--- src/rtl/prog_loader_if.sv ---
// Board-side bus of the program loader: switch/key inputs plus the
// program-memory write port and status outputs.
interface prog_loader_if;
  logic [7:0]  SW;
  logic        key_load;
  logic        key_enter;
  logic        prog_we;
  logic [7:0]  prog_addr;
  logic [15:0] prog_data;
  logic        cpu_hold;
  logic [7:0]  word_count;
  logic        full;
  logic        done;
  logic [2:0]  state_dbg;

  modport master (
    input  SW, key_load, key_enter,
    output prog_we, prog_addr, prog_data, cpu_hold, word_count, full, done, state_dbg
  );

  modport slave (
    output SW, key_load, key_enter,
    input  prog_we, prog_addr, prog_data, cpu_hold, word_count, full, done, state_dbg
  );
endinterface

--- src/rtl/prog_loader.sv ---
// Loads 16-bit program words from switches into program memory, two bytes
// per word entered with pushbuttons, holding the CPU in reset meanwhile.
module prog_loader #(
  parameter logic [7:0] LAST_ADDR = 8'd255
) (
  input  logic          clk,
  input  logic          rst,
  prog_loader_if.master bus
);

  typedef enum logic [2:0] {
    IDLE  = 3'd0,
    HI    = 3'd1,
    LO    = 3'd2,
    WRITE = 3'd3,
    DONE  = 3'd4
  } state_e;

  logic [1:0]  load_sync_q, enter_sync_q;
  logic        load_prev_q, enter_prev_q;
  logic        load_p_q, enter_p_q;

  state_e      state_q;
  logic [7:0]  hi_byte_q;
  logic        prog_we_q;
  logic [7:0]  prog_addr_q;
  logic [15:0] prog_data_q;
  logic        cpu_hold_q;
  logic [7:0]  word_count_q;
  logic        full_q;
  logic        done_q;

  // Keys are active-low: reset to 1 so a released key never looks like a press.
  always_ff @(posedge clk or posedge rst) begin
    if (rst) begin
      load_sync_q  <= 2'b11;
      enter_sync_q <= 2'b11;
      load_prev_q  <= 1'b1;
      enter_prev_q <= 1'b1;
      load_p_q     <= 1'b0;
      enter_p_q    <= 1'b0;
    end else begin
      load_sync_q  <= {load_sync_q[0], bus.key_load};
      enter_sync_q <= {enter_sync_q[0], bus.key_enter};
      load_prev_q  <= load_sync_q[1];
      enter_prev_q <= enter_sync_q[1];
      load_p_q     <= load_prev_q & ~load_sync_q[1];
      enter_p_q    <= enter_prev_q & ~enter_sync_q[1];
    end
  end

  always_ff @(posedge clk or posedge rst) begin
    if (rst) begin
      state_q      <= IDLE;
      hi_byte_q    <= 8'd0;
      prog_we_q    <= 1'b0;
      prog_addr_q  <= 8'd0;
      prog_data_q  <= 16'd0;
      cpu_hold_q   <= 1'b0;
      word_count_q <= 8'd0;
      full_q       <= 1'b0;
      done_q       <= 1'b0;
    end else begin
      prog_we_q <= 1'b0;
      done_q    <= 1'b0;
      case (state_q)
        IDLE: begin
          if (load_p_q) begin
            prog_addr_q  <= 8'd0;
            word_count_q <= 8'd0;
            full_q       <= 1'b0;
            cpu_hold_q   <= 1'b1;
            state_q      <= HI;
          end
        end
        HI: begin
          if (load_p_q) begin
            cpu_hold_q <= 1'b0;
            done_q     <= 1'b1;
            state_q    <= DONE;
          end else if (enter_p_q) begin
            hi_byte_q <= bus.SW;
            state_q   <= LO;
          end
        end
        LO: begin
          // A load here abandons the half-entered word.
          if (load_p_q) begin
            cpu_hold_q <= 1'b0;
            done_q     <= 1'b1;
            state_q    <= DONE;
          end else if (enter_p_q) begin
            prog_data_q <= {hi_byte_q, bus.SW};
            prog_we_q   <= 1'b1;
            state_q     <= WRITE;
          end
        end
        WRITE: begin
          if (word_count_q != 8'hFF) word_count_q <= word_count_q + 8'd1;
          if (prog_addr_q == LAST_ADDR) begin
            full_q     <= 1'b1;
            cpu_hold_q <= 1'b0;
            done_q     <= 1'b1;
            state_q    <= DONE;
          end else begin
            prog_addr_q <= prog_addr_q + 8'd1;
            state_q     <= HI;
          end
        end
        DONE: begin
          state_q <= IDLE;
        end
        default: begin
          cpu_hold_q <= 1'b0;
          state_q    <= IDLE;
        end
      endcase
    end
  end

  assign bus.prog_we    = prog_we_q;
  assign bus.prog_addr  = prog_addr_q;
  assign bus.prog_data  = prog_data_q;
  assign bus.cpu_hold   = cpu_hold_q;
  assign bus.word_count = word_count_q;
  assign bus.full       = full_q;
  assign bus.done       = done_q;
  assign bus.state_dbg  = state_q;

endmodule

--- src/flat_wrapper.sv ---
// flat-port wrapper written by rule: the top's interface ports become plain ports
module prog_loader_flat 
#(
  parameter logic [7:0] LAST_ADDR = 8'd255
)
  (clk, rst, bus_SW, bus_key_load, bus_key_enter, bus_prog_we, bus_prog_addr, bus_prog_data, bus_cpu_hold, bus_word_count, bus_full, bus_done, bus_state_dbg);
  prog_loader_if bus_i ();
  input  logic clk;
  input  logic rst;
  input wire logic [$bits(bus_i.SW)-1:0] bus_SW;
  input wire logic [$bits(bus_i.key_load)-1:0] bus_key_load;
  input wire logic [$bits(bus_i.key_enter)-1:0] bus_key_enter;
  output wire logic [$bits(bus_i.prog_we)-1:0] bus_prog_we;
  output wire logic [$bits(bus_i.prog_addr)-1:0] bus_prog_addr;
  output wire logic [$bits(bus_i.prog_data)-1:0] bus_prog_data;
  output wire logic [$bits(bus_i.cpu_hold)-1:0] bus_cpu_hold;
  output wire logic [$bits(bus_i.word_count)-1:0] bus_word_count;
  output wire logic [$bits(bus_i.full)-1:0] bus_full;
  output wire logic [$bits(bus_i.done)-1:0] bus_done;
  output wire logic [$bits(bus_i.state_dbg)-1:0] bus_state_dbg;
  assign bus_i.SW = bus_SW;
  assign bus_i.key_load = bus_key_load;
  assign bus_i.key_enter = bus_key_enter;
  assign bus_prog_we = bus_i.prog_we;
  assign bus_prog_addr = bus_i.prog_addr;
  assign bus_prog_data = bus_i.prog_data;
  assign bus_cpu_hold = bus_i.cpu_hold;
  assign bus_word_count = bus_i.word_count;
  assign bus_full = bus_i.full;
  assign bus_done = bus_i.done;
  assign bus_state_dbg = bus_i.state_dbg;
  prog_loader #(.LAST_ADDR(LAST_ADDR)) u_core (.clk(clk), .rst(rst), .bus(bus_i));
endmodule
--- config.mk ---
export PLATFORM = asap7
export DESIGN_NAME = prog_loader_flat
export DESIGN_NICKNAME = d
export VERILOG_FILES = /design/src/rtl/prog_loader_if.sv /design/src/rtl/prog_loader.sv /design/src/flat_wrapper.sv
export SDC_FILE = /design/constraint.sdc
export NUM_CORES = 1
export LEC_CHECK = 0
export BUFFER_PORTS_ARGS = -buffer_cell BUFx2_ASAP7_75t_R
export CORE_MARGIN = 1.5
export CORE_UTILIZATION = 51
export CORNER = TC
export DETAILED_ROUTE_END_ITERATION = 6
export PLACE_DENSITY = 0.75
export SLEW_MARGIN = 20
export SYNTH_ARGS = -nofsm -noshare
export SYNTH_HDL_FRONTEND = slang
export SYNTH_SLANG_ARGS = --single-unit
--- constraint.sdc ---
# times in ps, capacitances in fF
create_clock -name clk -period 290 [get_ports clk]
set_clock_uncertainty 10 [all_clocks]
set_input_delay 58 -clock clk [delete_from_list [all_inputs] [get_ports clk]]
set_output_delay 58 -clock clk [all_outputs]
set_load 1 [all_outputs]
# After elaboration in Yosys (flattened, before gate mapping)
# Cells that the tools add are included.
[classes] addsub=2 bitwise_logic=6 n_reduce_logical=10 eq_ne=13 mux=24
[ops] cell="case mux 8 bit (2 select lines)" count=2
[ops] cell="two-way mux 8 bit" count=3
[ops] cell="two-way mux 3 bit" count=6
[ops] cell="AND reduction 3 bit" count=6
[ops] cell="adder 8 x 1 -> 8 bit (second input constant)" count=2
[ops] cell="case mux 3 bit (4 select lines)" count=1
[ops] cell="two-way mux 1 bit" count=9
[ops] cell="equality test 8 bit (second input constant)" count=1
[ops] cell="!= test 2 x 1 -> 1 bit (second input constant)" count=4
[ops] cell="!= test 8 bit (second input constant)" count=1
[ops] cell="equality test 3 x 2 -> 1 bit (second input constant)" count=2
[ops] cell="!= test 3 x 1 -> 1 bit (second input constant)" count=2
[ops] cell="inverter 1 bit" count=4
[ops] cell="case mux 1 bit (2 select lines)" count=2
[ops] cell="case mux 1 bit (4 select lines)" count=1
[ops] cell="AND reduction 4 bit" count=1
[ops] cell="equality test 3 x 1 -> 1 bit (second input constant)" count=1
[ops] cell="equality test 3 bit (second input constant)" count=1
[ops] cell="zero test 3 bit" count=1
[ops] cell="AND 1 bit" count=2
[ops] cell="!= test 2 bit (second input constant)" count=1
[ops] cell="nonzero test 2 bit" count=1
[ops] cell="OR reduction 2 bit" count=1
[totals] wordCells=70 ff_bits=55 in_bits=12 output_inout_bits=39

# Depth between registers and ports, before layout
# Gate-level depths: netlist of the first run.
[depth] ltp_word=4 ltp_mapped=8 depth_no_buf=5

# Worst setup path after synthesis of the first run
# OpenSTA, ideal clock, no wires.
[synth_timing] path_kind="register -> register" from="register u_core.word_count_q[0] (netlist: u_core.bus.word_count[0])" to="register u_core.word_count_q[5] (netlist: u_core.bus.word_count[5])" synth_period_minus_slack_ps=259.7 path_stages_with_launch=6 arrival_ps=221.1 slack_ps=30.3 required_ps=251.4 path_buffers=0 cell_sequence="DFFASRHQNx1 > OR4x2 > OA211x2 > OR2x2 > OA21x2 > OAI21x1"
[synth_between] elab_chain_cells=3
[synth_rtl] element="start: declaration" line="prog_loader.sv:29" text="logic [7:0] word_count_q;"
[synth_rtl] element="start signal: assignment" line="prog_loader.sv:99" text="if (word_count_q != 8'hFF) word_count_q <= word_count_q + 8'd1;"
[synth_rtl] element="adder 8 x 1 -> 8 bit or != test 8 bit (tied branches)" line="prog_loader.sv:99"
[synth_rtl] element="two-way mux 8 bit or != test 2 x 1 -> 1 bit (tied branches)"
[synth_rtl] element="case mux 8 bit (2 select lines) or AND reduction 3 bit (tied branches)"
# Several ways; a longest one is shown, not always the timed one. The select of a mux whose other input is x is not followed.
# A chain may end at the register's enable or synchronous reset.

# Worst setup path after layout of the first run
[layout_timing] from="register u_core.state_q[1] (netlist: u_core.bus.state_dbg[1])" to="register u_core.word_count_q[6] (netlist: u_core.bus.word_count[6])"
[layout_between] elab_chain_cells=3
[layout_rtl] element="start: declaration" line="prog_loader.sv:23" text="state_e state_q;"
[layout_rtl] element="start signal: assignment" line="prog_loader.sv:54" text="state_q <= IDLE;"
[layout_rtl] element="start signal: assignment" line="prog_loader.sv:73" text="state_q <= HI;"
[layout_rtl] element="start signal: assignment" line="prog_loader.sv:80" text="state_q <= DONE;"
[layout_rtl] element="equality test 3 x 2 -> 1 bit or zero test 3 bit (tied branches)" line="prog_loader.sv:66" text="case (state_q)"
[layout_rtl] element="!= test 2 x 1 -> 1 bit (no line) or nonzero test 2 bit (tied branches)"
[layout_rtl] element="AND reduction 3 bit (no line)"
# Several ways; a longest one is shown, not always the timed one.

==> results of run 1 <==
power by group through the flow:
stage                     combinational, µW  clock [µW]  sequential [µW]
final                                   285        95.4              308
after global routing                    301         104              313
after global placement                  269           0              318
after detailed placement                271           0              320
after floorplan                         203           0              315
after CTS                               284        97.0              309
sequential cells by signal, indices dropped and copies added, names as in the netlist, 2 cells and up:
signal / count
u_core.enter_sync_q: 2
u_core.bus.state_dbg: 3
u_core.bus.word_count: 8
u_core.bus.prog_data: 16
u_core.bus.prog_addr: 8
u_core.hi_byte_q: 8
u_core.load_sync_q: 2
worst max-delay path, stage by stage, from the launching register on:
cell and delay (ps):
DFFASRHQNx1 101, NOR2x2 33, NAND2x2 26, OR4x1 51, NAND2x1 14, AND3x2 28
per-layer routing:
layer | global-route usage | part of all wire | vias up | wire length (µm)
M1 | - | - | 1005 | -
M2 | 0.143 | 0.39 | 1405 | 267
M3 | 0.123 | 0.48 | 143 | 330
M4 | 0.0232 | 0.088 | 35 | 61
M5 | 0.0221 | 0.043 | 0 | 30
M6 | 0 | 0 | 0 | 0
M7 | 0 | 0 | - | 0
cell families (layout without fill, tap and decap cells):
group                    Yosys count  after routing  synth area share
AO/OA/AOI/OAI                     54             54             0.145
XOR/XNOR                           2              2           0.00844
adder cells (fa/ha/maj)            1              1           0.00345
buffers and inverters             57            137            0.0970
flip-flops                        55             55             0.548
other                              1             55           0.00115
AND/OR/NAND/NOR                   80             80             0.197
cells in the mapped netlist (2+ instances only):
cell type and instances:
AND2x2 3, AND3x1 4, AND3x2 3, AND4x1 2, AO21x1 13, BUFx12f 2, BUFx3 2, BUFx4f 2
BUFx6f 4, DFFASRHQNx1 55, INVx1 45, INVx5 2, NAND2x1 26, NOR2x1 7, NOR2x2 2, OA211x2 3
OA21x2 29, OAI21x1 5, OR2x2 12, OR3x1 9, OR4x1 9, XNOR2x2 2
worst max path at each step:
stage | end | cells after the start
after floorplan | u_core.enter_prev_q | 1
after global placement | u_core.bus.word_count[6] | 5
after detailed placement | u_core.bus.word_count[6] | 5
after CTS | bus_state_dbg[2] | 3
after global routing | u_core.bus.word_count[6] | 5
final | u_core.bus.word_count[6] | 5
timing repair:
item	4_1_cts	5_1_grt
setup buffers	2	2
pin swaps	0	0
hold buffers	7	6
hold endpoints to repair	14	6
setup endpoints to repair	1	1
layout by cell type (no fill, tap or decap), drive strengths merged, types with 2 or more instances in the layout:
cell type | netlist | layout
AND2 | 3 | 3
DFFASRHQN | 55 | 55
AO21 | 14 | 14
INV | 47 | 49
AND4 | 2 | 2
NAND2 | 27 | 27
OA21 | 29 | 29
OAI21 | 5 | 5
OA211 | 3 | 3
TIEHI | 1 | 55
BUF | 10 | 88
AND3 | 7 | 7
OR4 | 10 | 10
OR2 | 12 | 12
NOR2 | 9 | 9
OR3 | 9 | 9
XNOR2 | 2 | 2
metrics by stage:
step                      std cells  worst slack (ps)
final                           446              9.09
after CTS                       438              4.70
after global placement          422              22.2
after detailed placement        422              19.5
after floorplan                 304              2.25
after global routing            446              1.12
layout make-up:
class / instances / area (µm²) / share of cell area
clock buffer: 5 / 0.365 / 0.00765
multi-input combinational: 137 / 13.4 / 0.282
tie: 55 / 2.41 / 0.0505
inverter: 47 / 2.19 / 0.0459
sequential: 55 / 20.8 / 0.437
clock inverter: 2 / 0.219 / 0.00459
tap: 62 / 1.81 / 0.0379
timing repair buffer: 83 / 6.40 / 0.134
==> qor.csv, run 1 <==
stage,metric,value,unit
critical_path,Crit Path Category,flip-flop to flip-flop,
sta,relative slew slack,0.734,
cells_and_area,number of fillers in the final layout,421,
floorplan,Chip Height,11.6,µm
yosys,Post-synth ARST share,1.00,
sta,actual slew at the worst max-slew pin,85.2,ps
sta,final slew viol count,0,
routing,Detailed Route WL,690,µm
sta,setup TNS,0,ps
cells_and_area,ANT cells,0,
routing,WL per Instance,1.55,µm
floorplan,Die Wd,11.6,µm
sta,Peak Freq,3560,MHz
global_route,GRT Total Usage,0.0634,
placement,Post-DP Area,45.7,µm²
routing,vias per cell,5.80,
sta,Finish-stage setup viols,0,
yosys,Yosys reg bits,55,
global_route,first-pass GRT wire length,1120,µm
critical_path,crit-path max FO,10,
sta,unrepaired setup endpoints after global routing,false,
cts,Clock Path Buffers,2,
critical_path,arrival time at the worst endpoint,316,ps
power_and_ir_drop,clock group share of total power,0.138,
cts,Root Buffer,BUFx2,
global_route,total gr overflow,0,
placement,I/O Buffers,50,
critical_path,worst reg2reg setup slack,9,ps
yosys,leading area contributor after synthesis,DFFASRHQNx1,
cts,clock slew at reported path FFs,50,ps
floorplan,Starting Density,0.529,
yosys,Synth cell types,31,
cells_and_area,Nets,396,
yosys,most common flop cell mapped by yosys,DFFASRHQNx1,
placement,HPWL after DPL,532,µm
floorplan,Top-Level Pins,51,
power_and_ir_drop,LEAKAGE,0.0350,µW
critical_path,worst setup path startpoint,u_core.bus.state_dbg[1],
yosys,Synth top area share,0.548,
sta,final hold violation count,0,
routing,via count,2588,
power_and_ir_drop,Tot Pwr,689,µW
power_and_ir_drop,sw frac,0.349,
floorplan,Die Area,135,µm²
power_and_ir_drop,P_int,449,µW
cts,CTS tree,done,
cts,clk sinks,55,
routing,Iteration-0 DRC Markers,70,
yosys,synthesized area per cell,0.152,µm²
critical_path,CP required,325,ps
sta,WHS,7.94,ps
yosys,"top cells by area, synth","DFFASRHQNx1, OA21x2, NAND2x1",
power_and_ir_drop,Max VDD drop,0.00356,V
floorplan,core area,71.9,µm²
status,status,completed,
cts,Clock H-tree levels,2,
power_and_ir_drop,Flop pwr share,0.447,
yosys,post-synthesis cell area,38.0,µm²
global_route,vias in the first global route,2368,
routing,DRT antenna net count,0,
critical_path,Worst R2R Path Depth,5,
floorplan,num rows,31,
critical_path,CP Capture Type,flip-flop,
sta,fin crit period,281,ps
routing,drc violations,0,
critical_path,element type at the critical path start,flip-flop,
placement,GPL Wtd Cong,0.539,
worst_hold_path,Worst Hold Class,input pin to async pin,
power_and_ir_drop,Gate power share,0.414,
cts,CTS buffer count,5,
cells_and_area,layout cell share with drive strength beyond 1,0.393,
sta,fin crit share,0.969,
cts,CTS resizes,0,
global_route,pin count of the biggest net entering global routing,26,
routing,Initial DRT Pass Iterations,4,
cells_and_area,P&R area growth vs syn,25.4,%
cells_and_area,post-layout instance area,47.7,µm²
job,max-cap viol count,0,
yosys,Synth Instances,250,
critical_path,reg2reg end,u_core.bus.word_count[6],
power_and_ir_drop,Power Density,14500,nW/µm²
yosys,sequential-to-total area share from yosys stat,0.548,
yosys,YS warnings,1,
cts,worst-skew pair later-pin latency,60,ps
cells_and_area,Final Util,0.663,
power_and_ir_drop,NetSw,240,µW
critical_path,reg2reg start,u_core.bus.state_dbg[1],
(Power assumes the default switching activity.)
==> run 2, diff against run 1 <==
CORE_UTILIZATION = 56   (was 51)
PLACE_DENSITY = 0.78   (was 0.75)
clock period = 280 ps   (was 290 ps; I/O delays follow)
==> qor.csv, run 2 (synthesized netlist as in run 1, its figures left out) <==
stage,metric,value,unit,change
routing,vias per cell,5.79,,-0.23%
power_and_ir_drop,clock group share of total power,0.151,,+0.013
status,status,completed,,
routing,Initial DRT Pass Iterations,4,,unchanged
routing,drc violations,0,,unchanged
sta,actual slew at the worst max-slew pin,87.5,ps,+2.33 ps
cells_and_area,ANT cells,0,,unchanged
sta,final slew viol count,0,,unchanged
cts,clk sinks,55,,unchanged
sta,fin crit period,268,ps,-13.0 ps
placement,Cells after DPL,421,,-0.24%
critical_path,CP peak stage delay,81,ps,-20 ps
floorplan,Chip Height,11.2,µm,-3.4%
critical_path,arrival time at the worst endpoint,308,ps,-8 ps
worst_hold_path,Worst Hold Class,input pin to async pin,,
floorplan,Die Area,126,µm²,-6.7%
critical_path,CP Cell Sequence,OR4x2 > OA211x2 > OR2x2 > AO21x1 > NAND2x1,,
sta,Finish-stage setup viols,0,,unchanged
sta,unrepaired setup endpoints after global routing,false,,
global_route,GRT Total Usage,0.0672,,+0.00389
critical_path,Slowest cell on crit path,DFFASRHQNx1,,
power_and_ir_drop,P_int,478,µW,+6.5%
cts,Root Buffer,BUFx2,,
floorplan,num rows,30,,-3.2%
floorplan,Top-Level Pins,51,,unchanged
critical_path,crit-path max FO,6,,-4
power_and_ir_drop,Gate power share,0.415,,about the same
cells_and_area,number of fillers in the final layout,352,,-16%
job,max-cap viol count,0,,unchanged
routing,Detailed Route WL,686,µm,-0.58%
cells_and_area,post-layout instance area,47.9,µm²,+0.49%
floorplan,Die Wd,11.2,µm,-3.4%
cells_and_area,"commonest non-fill, non-tap cell in the layout",BUFx2,,
cells_and_area,Nets,397,,+0.25%
power_and_ir_drop,NetSw,251,µW,+4.4%
routing,DRT antenna net count,0,,unchanged
cts,worst-skew pair later-pin latency,61,ps,about the same
power_and_ir_drop,sw frac,0.344,,-0.00450
global_route,pin count of the biggest net entering global routing,40,,+54%
critical_path,element type at the critical path start,flip-flop,,
placement,GPL Wtd Cong,0.551,,+2.2%
placement,Post-DP Area,45.8,µm²,+0.19%
critical_path,Crit Path Category,flip-flop to flip-flop,,
routing,WL per Instance,1.54,µm,-0.58%
cts,CTS resizes,0,,unchanged
sta,final hold violation count,0,,unchanged
power_and_ir_drop,Max VDD drop,0.00446,V,+25%
sta,relative slew slack,0.727,,-0.00728
cells_and_area,max reg flops,16,,unchanged
floorplan,core area,66.5,µm²,-7.5%
sta,setup TNS,0,ps,unchanged
critical_path,CP Capture Type,flip-flop,,
global_route,vias in the first global route,2363,,-0.21%
sta,fin crit share,0.957,,-0.0118
cells_and_area,P&R area growth vs syn,26.0,%,
power_and_ir_drop,LEAKAGE,0.0356,µW,+1.6%
sta,final worst slack,12.1,ps,+2.98 ps
placement,I/O Buffers,50,,unchanged
critical_path,"delay-heaviest family, CP",simple AND/OR/NAND/NOR gates,,
critical_path,Worst Path Buf+Inv,0,,unchanged
cts,clock slew at reported path FFs,52,ps,+2 ps
routing,via count,2582,,-0.23%
cells_and_area,most frequent cells in the layout,"BUFx2, DFFASRHQNx1, TIEHIx1",,
cts,Clock H-tree levels,2,,unchanged
placement,HPWL after DPL,523,µm,-1.7%
floorplan,Starting Density,0.572,,+0.0428
global_route,total gr overflow,0,,unchanged
global_route,first-pass GRT wire length,1110,µm,-0.98%
power_and_ir_drop,Flop pwr share,0.434,,-0.013
power_and_ir_drop,Power Density,15200,nW/µm²,+5.2%
cts,Clock Path Buffers,2,,unchanged
critical_path,CP required,320,ps,-5 ps
cts,CTS buffer count,5,,unchanged
cells_and_area,layout cell share with drive strength beyond 1,0.396,,+0.00314
placement,"worst slack, placed",10.6,ps,-8.90 ps
cells_and_area,fin cells,446,,unchanged
routing,Iteration-0 DRC Markers,56,,-20%
cts,CTS tree,done,,
sta,Peak Freq,3730,MHz,+4.8%
run 2: cell types whose count changed in the layout (fill, tap and decap cells not counted), sizes merged:
cell / delta
BUF: +2
run 2: cell type report:
cell class / count / area (µm²) / area share
flip-flops and latches: 55 / 20.8 / 0.435
multi-input cells: 137 / 13.4 / 0.281
repair buffers: 84 / 6.55 / 0.137
tie cells: 55 / 2.41 / 0.0502
inverters: 47 / 2.19 / 0.0456
well taps: 60 / 1.75 / 0.0365
clock buffers: 6 / 0.539 / 0.0113
clock inverters: 2 / 0.190 / 0.00396
run 2: worst min-delay path, delay by kind of cell:
family,cells,cell delay [ps]
buf+inv,3,65
run 2: per-stage QoR:
step,hold WS (ps),power (µW),utilization
2_1_floorplan,35.6,536,-
3_3_place_gp,37.9,611,0.689
3_5_place_dp,39.2,615,0.689
4_1_cts,0.296,726,0.713
5_1_grt,7.11,756,0.721
6_report,8.94,729,0.721
run 2: final timing paths:
check,from,end,slack (ps),cells past startpoint
setup / recovery,u_core.bus.word_count[2],u_core.bus.word_count[2],12,5
hold / removal,rst,u_core.hi_byte_q[6],9,3
setup reg to reg,u_core.bus.word_count[2],u_core.bus.word_count[2],12,5
hold reg to reg,u_core.load_sync_q[1],u_core.load_prev_q,35,1
max in group asynchronous,rst,u_core.bus.prog_addr[7],166,4
min in group clk,bus_key_enter,u_core.enter_sync_q[0],10,3
run 2: power by group through the flow:
| stage | Sequential [µW] | Clock (µW) | Combinational, µW |
|---|---|---|---|
| 5_1_grt | 320 | 117 | 320 |
| 4_1_cts | 319 | 110 | 298 |
| 3_3_place_gp | 330 | 0 | 281 |
| 2_1_floorplan | 326 | 0 | 210 |
| 3_5_place_dp | 331 | 0 | 284 |
| 6_report | 316 | 110 | 302 |
run 2: timing repair:
item                                   4_1_cts  5_1_grt
setup endpoints to repair                    2        2
hold buffers                                 8        5
setup buffers                                3        1
pin swaps                                    0        0
endpoints found under the hold margin       15        5
run 2: routing by layer:
metal,routed length [µm],vias to the layer above,track usage
M1,-,1008,-
M7,0,-,0
M4,62,35,0.0244
M3,319,144,0.127
M5,34,2,0.0199
M6,0,0,0
M2,270,1393,0.160
==> run 3, diff against run 2 <==
clock period = 300 ps   (was 280 ps; I/O delays follow)
==> qor.csv, run 3 (synthesized netlist as in run 1, its figures left out) <==
stage,metric,value,unit,change
critical_path,crit-path max FO,7,,+1
sta,relative slew slack,0.669,,-0.0577
sta,fin crit share,0.964,,
placement,I/O Buffers,50,,unchanged
cts,clock slew at reported path FFs,48,ps,-4 ps
critical_path,Slowest cell on crit path,DFFASRHQNx1,,
global_route,total gr overflow,0,,unchanged
routing,WL per Instance,1.59,µm,+3.2%
cells_and_area,P&R area growth vs syn,20.8,%,
power_and_ir_drop,LEAKAGE,0.0324,µW,-8.8%
cells_and_area,post-layout instance area,45.9,µm²,-4.1%
critical_path,CP peak stage delay,97,ps,+16 ps
power_and_ir_drop,Power Density,14000,nW/µm²,-8.0%
critical_path,CP required,230,ps,-90 ps
global_route,GRT Total Usage,0.0677,,+0.000491
sta,final hold violation count,0,,unchanged
routing,DRT antenna net count,0,,unchanged
critical_path,CP Cell Sequence,INVx1 > BUFx2,,
floorplan,Die Area,126,µm²,unchanged
critical_path,element type at the critical path start,flip-flop,,
placement,GPL Wtd Cong,0.552,,+0.18%
cells_and_area,ANT cells,0,,unchanged
critical_path,worst reg2reg setup slack,22,ps,+10 ps
cells_and_area,"commonest non-fill, non-tap cell in the layout",BUFx2,,
sta,final slew viol count,0,,unchanged
sta,unrepaired setup endpoints after global routing,false,,
routing,via count,2568,,-0.54%
status,status,completed,,
sta,Finish-stage setup viols,0,,unchanged
cts,Post-CTS Hold Fix Bufs,4,,-4
cells_and_area,number of fillers in the final layout,381,,+8.2%
placement,HPWL after DPL,511,µm,-2.4%
cts,Root Buffer,BUFx2,,
sta,Peak Freq,3460,MHz,
routing,Initial DRT Pass Iterations,2,,-2
cells_and_area,Nets,376,,-5.3%
floorplan,Die Wd,11.2,µm,unchanged
cts,Clock H-tree levels,2,,unchanged
job,max-cap viol count,0,,unchanged
routing,Iteration-0 DRC Markers,77,,+38%
routing,drc violations,0,,unchanged
critical_path,Crit Path Category,flip-flop to primary output,,
critical_path,"delay-heaviest family, CP",flip-flops,,
sta,actual slew at the worst max-slew pin,106,ps,+18.5 ps
floorplan,Chip Height,11.2,µm,unchanged
power_and_ir_drop,Max VDD drop,0.00340,V,-24%
cts,post-CTS setup repair buffer count,0,,-3
cells_and_area,max reg flops,16,,unchanged
global_route,first-pass GRT wire length,1110,µm,+0.63%
floorplan,core area,66.5,µm²,unchanged
cells_and_area,layout cell share with drive strength beyond 1,0.360,,-0.0365
cts,CTS buffer count,5,,unchanged
routing,vias per cell,6.06,,+4.6%
cts,clk sinks,55,,unchanged
critical_path,Worst Path Buf+Inv,2,,+2
cells_and_area,most frequent cells in the layout,"BUFx2, DFFASRHQNx1, TIEHIx1",,
worst_hold_path,Worst Hold Class,input pin to async pin,,
global_route,pin count of the biggest net entering global routing,36,,-10%
floorplan,Starting Density,0.572,,unchanged
cts,CTS resizes,0,,unchanged
floorplan,Top-Level Pins,51,,unchanged
placement,Post-DP Area,45.1,µm²,-1.5%
routing,Detailed Route WL,673,µm,-1.9%
floorplan,num rows,30,,unchanged
sta,fin crit period,289,ps,
global_route,vias in the first global route,2356,,-0.30%
cts,CTS tree,done,,
critical_path,CP Capture Type,primary output,,
cts,worst-skew pair later-pin latency,60,ps,about the same
critical_path,arrival time at the worst endpoint,219,ps,-89 ps
cts,Clock Path Buffers,2,,unchanged
sta,setup TNS,0,ps,unchanged
-- run 3: per-layer routing --
layer,routed length [µm],vias to the layer above,GRT usage
M1,-,965,-
M6,0,0,0
M3,325,178,0.132
M5,23,0,0.0199
M7,0,-,0
M2,257,1390,0.155
M4,67,35,0.0257
-- run 3: path summary, 6_finish.rpt --
check	from	endpoint	cells past startpoint
worst max register to register	u_core.bus.state_dbg[0]	u_core.bus.word_count[6]	5
worst min register to register	u_core.load_sync_q[0]	u_core.load_sync_q[1]	1
worst max-delay path	u_core.bus.state_dbg[0]	bus_state_dbg[0]	2
worst min-delay path	rst	u_core.bus.prog_data[13]	2
min in group clk	bus_SW[4]	u_core.hi_byte_q[4]	2
max in group asynchronous	rst	u_core.bus.word_count[1]	3
-- run 3: power breakdown --
group          internal [µW]  switching, µW  leakage (µW)
logic                    134            116        0.0230
clock network           21.8           64.1      0.000486
registers                263           43.7       0.00893
total                    419            223        0.0324
-- run 3: final cells by class --
class | count | area (µm²) | share of cell area
Clock inverter | 1 | 0.0729 | 0.00159
Tap cell | 60 | 1.75 | 0.0381
Clock buffer | 6 | 0.437 | 0.00952
Timing Repair Buffer | 63 | 4.78 | 0.104
Sequential cell | 55 | 20.8 | 0.454
Multi-Input combinational cell | 137 | 13.4 | 0.293
Inverter | 47 | 2.19 | 0.0476
Tie cell | 55 | 2.41 | 0.0524
-- run 3: metrics by stage --
step	setup WS, ps	std cells	hold slack [ps]	power [µW]	util
finish	10.9	424	2.38	642	0.691
CTS	12.0	424	3.36	645	0.691
floorplan	10.3	304	36.6	500	-
global route	2.79	424	1.10	668	0.691
detailed placement	33.6	413	38.6	564	0.679
global placement	35.0	413	37.4	560	0.679
